`src/rtl/spi_periph_regbank.sv`:
```
// rtl/spi_periph_regbank.sv - SPI peripheral with oversampled pins feeding a parametrised register bank
module spi_periph_regbank #(
    parameter int                   DATA_W      = 16,
    parameter int                   ADDR_W      = 3,
    parameter bit                   CPOL        = 1'b0,
    parameter bit                   CPHA        = 1'b0,
    parameter bit                   MSB_FIRST   = 1'b1,
    parameter int                   SYNC_STAGES = 2,
    parameter logic [2**ADDR_W-1:0] RO_MASK     = '0,
    parameter logic [DATA_W-1:0]    REG_RESET   = '0
) (
    input  logic                            clk,
    input  logic                            rst,
    input  logic                            SCK,
    input  logic                            CS,
    input  logic                            COPI,
    output logic                            CIPO,
    output logic                            cipo_oe,
    input  logic [(2**ADDR_W)*DATA_W-1:0]   ro_data,
    output logic [(2**ADDR_W)*DATA_W-1:0]   reg_out,
    output logic                            wr_pulse,
    output logic [ADDR_W-1:0]               wr_addr,
    output logic                            rd_pulse,
    output logic [ADDR_W-1:0]               rd_addr,
    output logic                            frame_err,
    output logic                            busy
);
    localparam int NUM_REGS  = 2**ADDR_W;
    localparam int FRAME_LEN = 1 + ADDR_W + DATA_W;
    localparam int CW        = $clog2(FRAME_LEN + 1);
    localparam logic [CW-1:0] LAST_ADDR = CW'(ADDR_W);
    localparam logic [CW-1:0] LAST_BIT  = CW'(FRAME_LEN - 1);

    typedef enum logic [1:0] {IDLE, CMD, DATA, DONE} state_t;

    state_t                 state_q, state_d;
    logic [SYNC_STAGES-1:0] sck_sync_q, sck_sync_d;
    logic [SYNC_STAGES-1:0] cs_sync_q, cs_sync_d;
    logic [SYNC_STAGES-1:0] copi_sync_q, copi_sync_d;
    logic                   sck_prev_q, sck_prev_d;
    logic [CW-1:0]          cnt_q, cnt_d;
    logic                   rw_q, rw_d;
    logic [ADDR_W-1:0]      addr_q, addr_d, addr_shift;
    logic [DATA_W-1:0]      data_q, data_d, data_shift;
    logic [DATA_W-1:0]      sh_q, sh_d;
    logic                   cipo_q, cipo_d, oe_q, oe_d, busy_q, busy_d;
    logic                   wr_pend_q, wr_pend_d;
    logic                   wr_pulse_q, wr_pulse_d, rd_pulse_q, rd_pulse_d;
    logic                   frame_err_q, frame_err_d;
    logic [ADDR_W-1:0]      wr_addr_q, wr_addr_d, rd_addr_q, rd_addr_d;
    logic [DATA_W-1:0]      regs_q [NUM_REGS];
    logic [DATA_W-1:0]      regs_d [NUM_REGS];
    logic [DATA_W-1:0]      slot_arr [NUM_REGS];

    logic sck_s, cs_s, copi_s;
    logic lead_edge, trail_edge, sample_edge, drive_edge;

    // Read-only slots bypass the register file and track ro_data live
    for (genvar i = 0; i < NUM_REGS; i++) begin : g_slot
        assign slot_arr[i] = RO_MASK[i] ? ro_data[i*DATA_W +: DATA_W] : regs_q[i];
        assign reg_out[i*DATA_W +: DATA_W] = slot_arr[i];
    end

    assign sck_s       = sck_sync_q[SYNC_STAGES-1];
    assign cs_s        = cs_sync_q[SYNC_STAGES-1];
    assign copi_s      = copi_sync_q[SYNC_STAGES-1];
    assign lead_edge   = (sck_s != sck_prev_q) && (sck_prev_q == CPOL);
    assign trail_edge  = (sck_s != sck_prev_q) && (sck_prev_q != CPOL);
    assign sample_edge = CPHA ? trail_edge : lead_edge;
    assign drive_edge  = CPHA ? lead_edge : trail_edge;
    assign addr_shift  = MSB_FIRST ? {addr_q[ADDR_W-2:0], copi_s} : {copi_s, addr_q[ADDR_W-1:1]};
    assign data_shift  = MSB_FIRST ? {data_q[DATA_W-2:0], copi_s} : {copi_s, data_q[DATA_W-1:1]};

    always_comb begin
        sck_sync_d  = {sck_sync_q[SYNC_STAGES-2:0], SCK};
        cs_sync_d   = {cs_sync_q[SYNC_STAGES-2:0], CS};
        copi_sync_d = {copi_sync_q[SYNC_STAGES-2:0], COPI};
        sck_prev_d  = sck_s;
        state_d     = state_q;
        cnt_d       = cnt_q;
        rw_d        = rw_q;
        addr_d      = addr_q;
        data_d      = data_q;
        sh_d        = sh_q;
        cipo_d      = cipo_q;
        oe_d        = oe_q;
        busy_d      = busy_q;
        wr_pend_d   = 1'b0;
        wr_pulse_d  = 1'b0;
        wr_addr_d   = wr_addr_q;
        rd_pulse_d  = 1'b0;
        rd_addr_d   = rd_addr_q;
        frame_err_d = 1'b0;
        regs_d      = regs_q;

        // The write lands one clk after the final sample, even if CS rises meanwhile
        if (wr_pend_q) begin
            regs_d[addr_q] = data_q;
            wr_pulse_d     = 1'b1;
            wr_addr_d      = addr_q;
        end

        case (state_q)
            IDLE: begin
                cipo_d = 1'b0;
                oe_d   = 1'b0;
                busy_d = 1'b0;
                if (!cs_s) begin
                    state_d = CMD;
                    cnt_d   = '0;
                    busy_d  = 1'b1;
                    oe_d    = 1'b1;
                end
            end
            CMD: begin
                if (cs_s) begin
                    state_d     = IDLE;
                    frame_err_d = 1'b1;
                    busy_d      = 1'b0;
                    oe_d        = 1'b0;
                    cipo_d      = 1'b0;
                end else if (sample_edge) begin
                    cnt_d = cnt_q + CW'(1);
                    if (cnt_q == '0) begin
                        rw_d = copi_s;
                    end else begin
                        addr_d = addr_shift;
                        if (cnt_q == LAST_ADDR) begin
                            state_d = DATA;
                            if (rw_q) begin
                                sh_d       = slot_arr[addr_shift];
                                rd_pulse_d = 1'b1;
                                rd_addr_d  = addr_shift;
                            end
                        end
                    end
                end
            end
            DATA: begin
                if (cs_s) begin
                    state_d     = IDLE;
                    frame_err_d = 1'b1;
                    busy_d      = 1'b0;
                    oe_d        = 1'b0;
                    cipo_d      = 1'b0;
                end else begin
                    if (drive_edge && rw_q) begin
                        cipo_d = MSB_FIRST ? sh_q[DATA_W-1] : sh_q[0];
                        sh_d   = MSB_FIRST ? {sh_q[DATA_W-2:0], 1'b0} : {1'b0, sh_q[DATA_W-1:1]};
                    end
                    if (sample_edge) begin
                        cnt_d = cnt_q + CW'(1);
                        if (!rw_q) data_d = data_shift;
                        if (cnt_q == LAST_BIT) begin
                            state_d   = DONE;
                            cipo_d    = 1'b0;
                            wr_pend_d = !rw_q && !RO_MASK[addr_q];
                        end
                    end
                end
            end
            DONE: begin
                cipo_d = 1'b0;
                if (cs_s) begin
                    state_d = IDLE;
                    oe_d    = 1'b0;
                    busy_d  = 1'b0;
                end
            end
            default: state_d = IDLE;
        endcase
    end

    always_ff @(posedge clk or negedge rst) begin
        if (!rst) begin
            sck_sync_q  <= {SYNC_STAGES{CPOL}};
            cs_sync_q   <= '1;
            copi_sync_q <= '0;
            sck_prev_q  <= CPOL;
            state_q     <= IDLE;
            cnt_q       <= '0;
            rw_q        <= 1'b0;
            addr_q      <= '0;
            data_q      <= '0;
            sh_q        <= '0;
            cipo_q      <= 1'b0;
            oe_q        <= 1'b0;
            busy_q      <= 1'b0;
            wr_pend_q   <= 1'b0;
            wr_pulse_q  <= 1'b0;
            wr_addr_q   <= '0;
            rd_pulse_q  <= 1'b0;
            rd_addr_q   <= '0;
            frame_err_q <= 1'b0;
            for (int i = 0; i < NUM_REGS; i++) regs_q[i] <= REG_RESET;
        end else begin
            sck_sync_q  <= sck_sync_d;
            cs_sync_q   <= cs_sync_d;
            copi_sync_q <= copi_sync_d;
            sck_prev_q  <= sck_prev_d;
            state_q     <= state_d;
            cnt_q       <= cnt_d;
            rw_q        <= rw_d;
            addr_q      <= addr_d;
            data_q      <= data_d;
            sh_q        <= sh_d;
            cipo_q      <= cipo_d;
            oe_q        <= oe_d;
            busy_q      <= busy_d;
            wr_pend_q   <= wr_pend_d;
            wr_pulse_q  <= wr_pulse_d;
            wr_addr_q   <= wr_addr_d;
            rd_pulse_q  <= rd_pulse_d;
            rd_addr_q   <= rd_addr_d;
            frame_err_q <= frame_err_d;
            for (int i = 0; i < NUM_REGS; i++) regs_q[i] <= regs_d[i];
        end
    end

    assign CIPO      = cipo_q;
    assign cipo_oe   = oe_q;
    assign busy      = busy_q;
    assign wr_pulse  = wr_pulse_q;
    assign wr_addr   = wr_addr_q;
    assign rd_pulse  = rd_pulse_q;
    assign rd_addr   = rd_addr_q;
    assign frame_err = frame_err_q;

endmodule

```
`config.mk`:
```
export PLATFORM = ihp-sg13g2
export DESIGN_NAME = spi_periph_regbank
export DESIGN_NICKNAME = d
export VERILOG_FILES = /design/src/rtl/spi_periph_regbank.sv
export SDC_FILE = /design/constraint.sdc
export NUM_CORES = 1
export LEC_CHECK = 0
export BUFFER_PORTS_ARGS = -buffer_cell sg13g2_buf_2
export CAP_MARGIN = 0
export CORE_MARGIN = 24
export CORE_UTILIZATION = 56
export CTS_CLUSTER_DIAMETER = 120
export DETAILED_ROUTE_END_ITERATION = 12
export GPL_TIMING_DRIVEN = 0
export PLACE_DENSITY = 0.95
export SYNTH_ARGS = -nofsm -noshare
export SYNTH_HDL_FRONTEND = slang
export SYNTH_SLANG_ARGS = --single-unit
```
`constraint.sdc`:
```
create_clock -name clk -period 2 [get_ports clk]
set_input_delay 0 -clock clk [delete_from_list [all_inputs] [get_ports clk]]
set_output_delay 0 -clock clk [all_outputs]
set_load 0.01 [all_outputs]
```
==> results of run 1 <==
-- per-layer routing --
| layer | part of all wire, % | routed length, um |
|---|---|---|
| Metal2 | 50 | 19180 |
| Metal3 | 44 | 16960 |
| Metal4 | 6.4 | 2480 |
| Metal5 | 0.078 | 30 |
-- state kept, by name (all words and copies together) (netlist names), 3 cells and up --
register,flops
reg_out,128
data_q,16
addr_q,3
rd_addr,3
cnt_q,5
wr_addr,3
sh_q,16
-- stage by stage --
stage          instances  cell area, um2
6_report             982           19250
5_1_grt              982           19250
4_1_cts              982           19250
3_5_place_dp         928           17690
3_3_place_gp         845           17090
2_1_floorplan        701           15780
-- critical path, cell delays in order (launching register included) --
cell and delay [ns]:
dfrbpq_1 0.18, buf_2 0.08, buf_1 0.17, nand2b_1 0.16
nand2b_1 0.10, buf_1 0.27, buf_2 0.21, buf_1 0.35
mux2_1 0.25
-- power groups by stage --
stage,clock network [mW],logic (mW),registers [mW]
2_1_floorplan,0,0.385,5.26
3_3_place_gp,0,0.562,5.29
3_5_place_dp,0,0.631,5.26
4_1_cts,3.54,0.645,5.22
5_1_grt,3.71,0.702,5.22
6_report,3.55,0.663,5.22
-- worst max path at each step --
stage / endpoint / slack, ns / cells after the start
finish: reg_out[13] / 0.10 / 8
global route: reg_out[13] / 0.03 / 8
CTS: sh_q[4] / 0.12 / 9
detailed placement: sh_q[15] / 0.12 / 9
global placement: reg_out[82] / -0.41 / 1
floorplan: data_q[10] / 0.88 / 7
-- kinds of logic (layout without fill, tap and decap cells) --
kind of cell,after synthesis,after routing,synth area share [%]
multiplexers,203,203,23.47
flip-flops,190,190,58.99
AND/OR/NAND/NOR,137,137,7.900
buffers and inverters,88,369,4.174
AO/OA/AOI/OAI,83,83,5.469
-- repair_timing --
action,4_1_cts,5_1_grt
endpoints found under the setup margin,0,3
hold buffers,3,0
endpoints found under the hold margin,3,0
gates resized for setup,0,1
-- cells in the final DEF (no fill, tap or decap) --
| cell type | n |
|---|---|
| nand2b_1 | 25 |
| and2_1 | 1 |
| nor4_2 | 1 |
| nor2b_1 | 7 |
| mux4_1 | 1 |
| a22oi_1 | 19 |
| a21oi_1 | 19 |
| or3_1 | 1 |
| mux2_1 | 202 |
| buf_1 | 124 |
| inv_1 | 24 |
| buf_2 | 166 |
| a221oi_1 | 1 |
| nor2_1 | 50 |
| nor3_1 | 1 |
| or4_1 | 11 |
| nand4_1 | 7 |
| a21oi_2 | 11 |
| or2_1 | 9 |
| and3_1 | 2 |
| buf_8 | 33 |
| buf_16 | 16 |
| nor4_1 | 3 |
| nand2_1 | 8 |
| nand3b_1 | 2 |
| dfrbpq_1 | 190 |
| a21o_1 | 3 |
| dlygate4sd3_1 | 3 |
| buf_4 | 3 |
| o21ai_1 | 30 |
| nand3_1 | 9 |
-- final cells by class --
type                    instances  area [um2]  area share (%)
flip-flops and latches        190        9308           48.34
multi-input cells             423        5813           30.19
repair buffers                230        1960           10.18
clock buffers                  49        1504           7.812
plain buffers                  66       538.9           2.799
inverters                      22       119.8          0.6219
clock inverters                 2       10.89         0.05654
==> out/metrics.csv, run 1 <==
stage;metric;value;unit
sta;rsz0062_at_grt;false;
clock_network;clock_sinks;190;
die;dieArea;0.04660;mm2
detailed_routing;drc_errors;0;
global_routing;antenna_found_initial;0;
worst_hold_path;min-delay-start;COPI;
flow_run;cap_violations;0;
synthesis;avgSynthCellArea;22.51;um2
clock_network;clk_latency;0.38;ns
run_status;violations;fanout limit;
synthesis;synth-seq-cells;190;
setup_path;crit_arrival;2.15;ns
die;num_tap_cells;0;
final_layout;syn2layout_area_growth;22.02;%
pwr;comb_power_share;7.0;%
sta;slew_viol_final;0;
detailed_routing;drt-total-wl;38640;um
detailed_routing;drt_iter0_markers;537;
clock_network;htreeDepth;5;
sta;hold_viol_final;0;
global_routing;grt_max_degree;17;
clock_network;clock_path_buffers;3;
sta;setup_slack;0.1006;ns
die;core;0.02723;mm2
clock_network;numCtsBuffers;49;
die;dieHeight;215.9;um
synthesis;synth_area_leaders;dfrbpq_1 (59%), mux2_1 (23%), nor2_1 (2.3%);
synthesis;synth_cell_types;28;
global_routing;grt_use_metal3;17.21;%
pwr;max-vdd-ir-drop;5549;uV
global_routing;grt_pass1_wl;55660;um
synthesis;synthCells;701;
pwr;sw_frac_of_total;16.92;%
global_routing;grt_overflow;0;
worst_hold_path;hold_depth;2;
setup_path;required;2.25;ns
setup_path;cp_max_fo;8;
clock_network;cts_setup_buffers;0;
detailed_routing;wl_per_cell;39.35;um
sta;skew;0.009240;ns
sta;max_slew_margin;84.11;%
setup_path;reg2reg_depth;8;
place;gp_congestion;0.5229;
final_layout;antenna_cells;0;
detailed_routing;ant_nets;0;
pwr;powerDensity;490.1;mW/mm2
sta;period_minus_slack;1.899;ns
run_status;outcome;complete, but fails checks;
sta;drv_fanout;1;
clock_network;path_clk_slew;0.03;ns
pwr;power_switching;1.597;mW
final_layout;num-nets-final;1115;
final_layout;fin_util;70.71;%
detailed_routing;vias_per_cell;6.748;
clock_network;cts_root_buf;buf_8;
pwr;power.share.sequential;55.3;%
global_routing;grtUsageTotal;11.07;%
place;portBuffers;144;
synthesis;synth_top_area_share;58.99;%
global_routing;gr-usage-metal4;1.095;%
pwr;static-leakage-power;662.4;nW
final_layout;n_fill_cell;1078;
final_layout;final_layout_size_suffix_gt1_share;23.42;%
sta;setup_violations;0;
die;die_w;215.9;um
synthesis;ys.flop_type;dfrbpq_1;
clock_network;tritoncts;done;
setup_path;startpoint;addr_q[0];
synthesis;synth_area_leader_cell;dfrbpq_1;
worst_hold_path;hold_class;input port to register;
global_routing;grt_util_metal2;27.15;%
worst_hold_path;min_to;copi_sync_q[0];
setup_path;end_kind;register;
sta;finalSetupTns;0;ns
place;dp_hpwl;28650;um
synthesis;ys.warnings.count;1;
setup_path;start_kind;register;
pwr;pwr-share-clk;37.6;%
sta;worst_pin_slew;0.3984;ns
sta;clock.fmax;526.5;MHz
sta;hold_ws;0.08401;ns
synthesis;synth_commonest_cells;mux2_1 (202), dfrbpq_1 (190), nor2_1 (50);
setup_path;ff2ff_setup_slack;0.10;ns
synthesis;synthesis.area;0.01578;mm2
pwr;internal_power;7.839;mW
setup_path;reg2reg_to;reg_out[13];
global_routing;top_usage_layer;Metal2;
place;dp_slack;0.1217;ns
global_routing;grt_pass1_vias;6883;
detailed_routing;vias;6627;
die;start_util;57.95;%
sta;fin_crit_sh;94.97;%
detailed_routing;drtPass1Iterations;4;
synthesis;synth_most_common_cell;mux2_1;
setup_path;r2r_start;addr_q[0];
die;pin_count;273;
synthesis;syn_nets;834;
pwr;power.total;9.436;mW
setup_path;critical_path_class;register to register;
synthesis;synth-seq-area-share;58.99;%
die;fp-row-count;43;
Note: power is estimated with default switching activity, not from simulation.
==> run 2: changes to the inputs <==
ABC_CLOCK_PERIOD_IN_PS = 2000   (was default)
GPL_TIMING_DRIVEN = default   (was 0)
MAX_ROUTING_LAYER = Metal4   (was default)
==> run 2 against run 1 <==
The flow still finishes with violations (fanout limit). Largest cell class unchanged. Cell count decreased by 4.4%. Utilization decreased by 1.2 points. Count of clock-buffer cells in the layout stayed put. First-iteration DRC count decreased by 32%. Via count decreased by 6.2%. Non-clock buffer count is 43 lower.
==> out/metrics.csv, run 2 (synthesis gave the netlist of run 1 again) <==
stage;metric;value;unit
run_status;outcome;complete, but fails checks;
run_status;violations;fanout limit;
global_routing;grt_pass1_wl;49800;um
detailed_routing;drc_errors;0;
sta;finalSetupTns;0;ns
sta;drv_fanout;1;
flow_run;cap_violations;0;
setup_path;crit_arrival;1.80;ns
final_layout;layout_commonest_cell;mux2_1;
global_routing;grt_use_metal3;14.85;%
setup_path;reg2reg_depth;5;
global_routing;grt_util_metal2;24.40;%
sta;period_minus_slack;1.555;ns
sta;skew;0.02697;ns
place;dp_hpwl;24970;um
global_routing;gr-usage-metal4;0.8164;%
die;start_util;57.95;%
sta;worst_pin_slew;0.5478;ns
sta;clock.fmax;643.3;MHz
setup_path;r2r_start;addr_q[0];
clock_network;clock_sinks;190;
detailed_routing;vias;6213;
place;gp_congestion;0.6402;
clock_network;cts_setup_buffers;0;
clock_network;clock_path_buffers;3;
global_routing;grtUsageTotal;13.49;%
worst_hold_path;hold_depth;3;
clock_network;clk_latency;0.39;ns
setup_path;reg2reg_to;reg_out[81];
final_layout;largest_reg_flops;128;
clock_network;ctsHoldBuffers;4;
sta;fin_crit_sh;77.73;%
clock_network;htreeDepth;5;
setup_path;required;2.25;ns
pwr;power.total;9.336;mW
final_layout;syn2layout_area_growth;20.02;%
setup_path;ff2ff_setup_slack;0.45;ns
setup_path;critical_path_class;register to register;
worst_hold_path;min-delay-start;CS;
clock_network;numCtsBuffers;49;
global_routing;grt_pass1_vias;6499;
worst_hold_path;hold_class;input port to register;
die;core;0.02723;mm2
sta;slew_viol_final;0;
die;pin_count;273;
setup_path;end_kind;register;
worst_hold_path;min_to;cs_sync_q[0];
pwr;static-leakage-power;675.3;nW
sta;setup_violations;0;
detailed_routing;drt_iter0_markers;363;
global_routing;grt_overflow;0;
die;dieArea;0.04660;mm2
global_routing;top_usage_layer;Metal2;
die;fp-row-count;43;
die;dieHeight;215.9;um
clock_network;cts_root_buf;buf_8;
pwr;powerDensity;493.0;mW/mm2
final_layout;antenna_cells;0;
place;portBuffers;144;
die;die_w;215.9;um
final_layout;num-nets-final;1072;
final_layout;final_cell_mix;mux2_1 (202), dfrbpq_1 (190), buf_2 (153);
sta;max_slew_margin;78.15;%
detailed_routing;drt-total-wl;33680;um
final_layout;final_layout_size_suffix_gt1_share;23.00;%
clock_network;path_clk_slew;0.03;ns
global_routing;grt_max_degree;17;
setup_path;start_kind;register;
sta;hold_viol_final;0;
detailed_routing;vias_per_cell;6.617;
clock_network;tritoncts;done;
detailed_routing;drtPass1Iterations;4;
detailed_routing;wl_per_cell;35.86;um
pwr;max-vdd-ir-drop;5781;uV
sta;rsz0062_at_grt;false;
setup_path;cp_max_fo;7;
clock_network;cts_resized;0;
detailed_routing;ant_nets;0;
die;num_tap_cells;0;
global_routing;antenna_found_initial;0;
==> run 2: changes by cell type in the layout (fill, tap and decap cells not counted) <==
cell	previous run	this run
buf_1	124	94
buf_8	33	35
buf_2	166	153
dlygate4sd3_1	3	4
buf_4	3	0
==> run 2: area by class of cell <==
type | instances | area [um2]
clock buffers | 49 | 1504
clock inverters | 2 | 10.89
fillers | 1121 | 8290
inverters | 22 | 119.8
multi-input cells | 423 | 5813
flip-flops and latches | 190 | 9308
repair buffers | 253 | 2183
==> run 2: how the worst max path moves through the flow <==
| stage | from | to | slack (ns) | depth (start not counted) |
|---|---|---|---|---|
| 2_1_floorplan | state_q[1] | data_q[10] | 0.88 | 7 |
| 3_3_place_gp | state_q[1] | data_q[6] | 0.52 | 5 |
| 3_5_place_dp | addr_q[0] | reg_out[81] | 0.48 | 5 |
| 4_1_cts | addr_q[0] | reg_out[81] | 0.45 | 5 |
| 5_1_grt | state_q[1] | data_q[6] | 0.26 | 5 |
| 6_report | addr_q[0] | reg_out[81] | 0.45 | 5 |
==> run 2: stage by stage <==
step	cell area [um2]	util [%]	hold WS [ns]	worst slack (ns)	instances
after detailed placement	17360	63.75	0.09123	0.4826	884
after CTS	18940	69.55	0.06469	0.4546	939
final	18940	69.55	0.08853	0.4454	939
after global routing	18940	69.55	0.02608	0.2643	939
after floorplan	15780	-	0.03223	0.8786	701
after global placement	17360	63.75	0.09187	0.5204	884
==> run 2: layer usage <==
metal | vias up | wire, um
Metal5 | - | 0
Metal4 | 0 | 1580
Metal3 | 175 | 14660
Metal2 | 2958 | 17440
Metal1 | 3080 | -
==> run 2: worst max-delay path: stages (launching register included) <==
cell and delay, ns:
dfrbpq_1 0.25, buf_1 0.16, nand2_1 0.19, nor2_1 0.30, buf_1 0.30, mux2_1 0.22
==> run 2: where the power goes <==
part | switching, mW | internal (mW)
logic | 0.330 | 0.245
clock network | 1.15 | 2.38
registers | 0.0330 | 5.20
total | 1.51 | 7.82
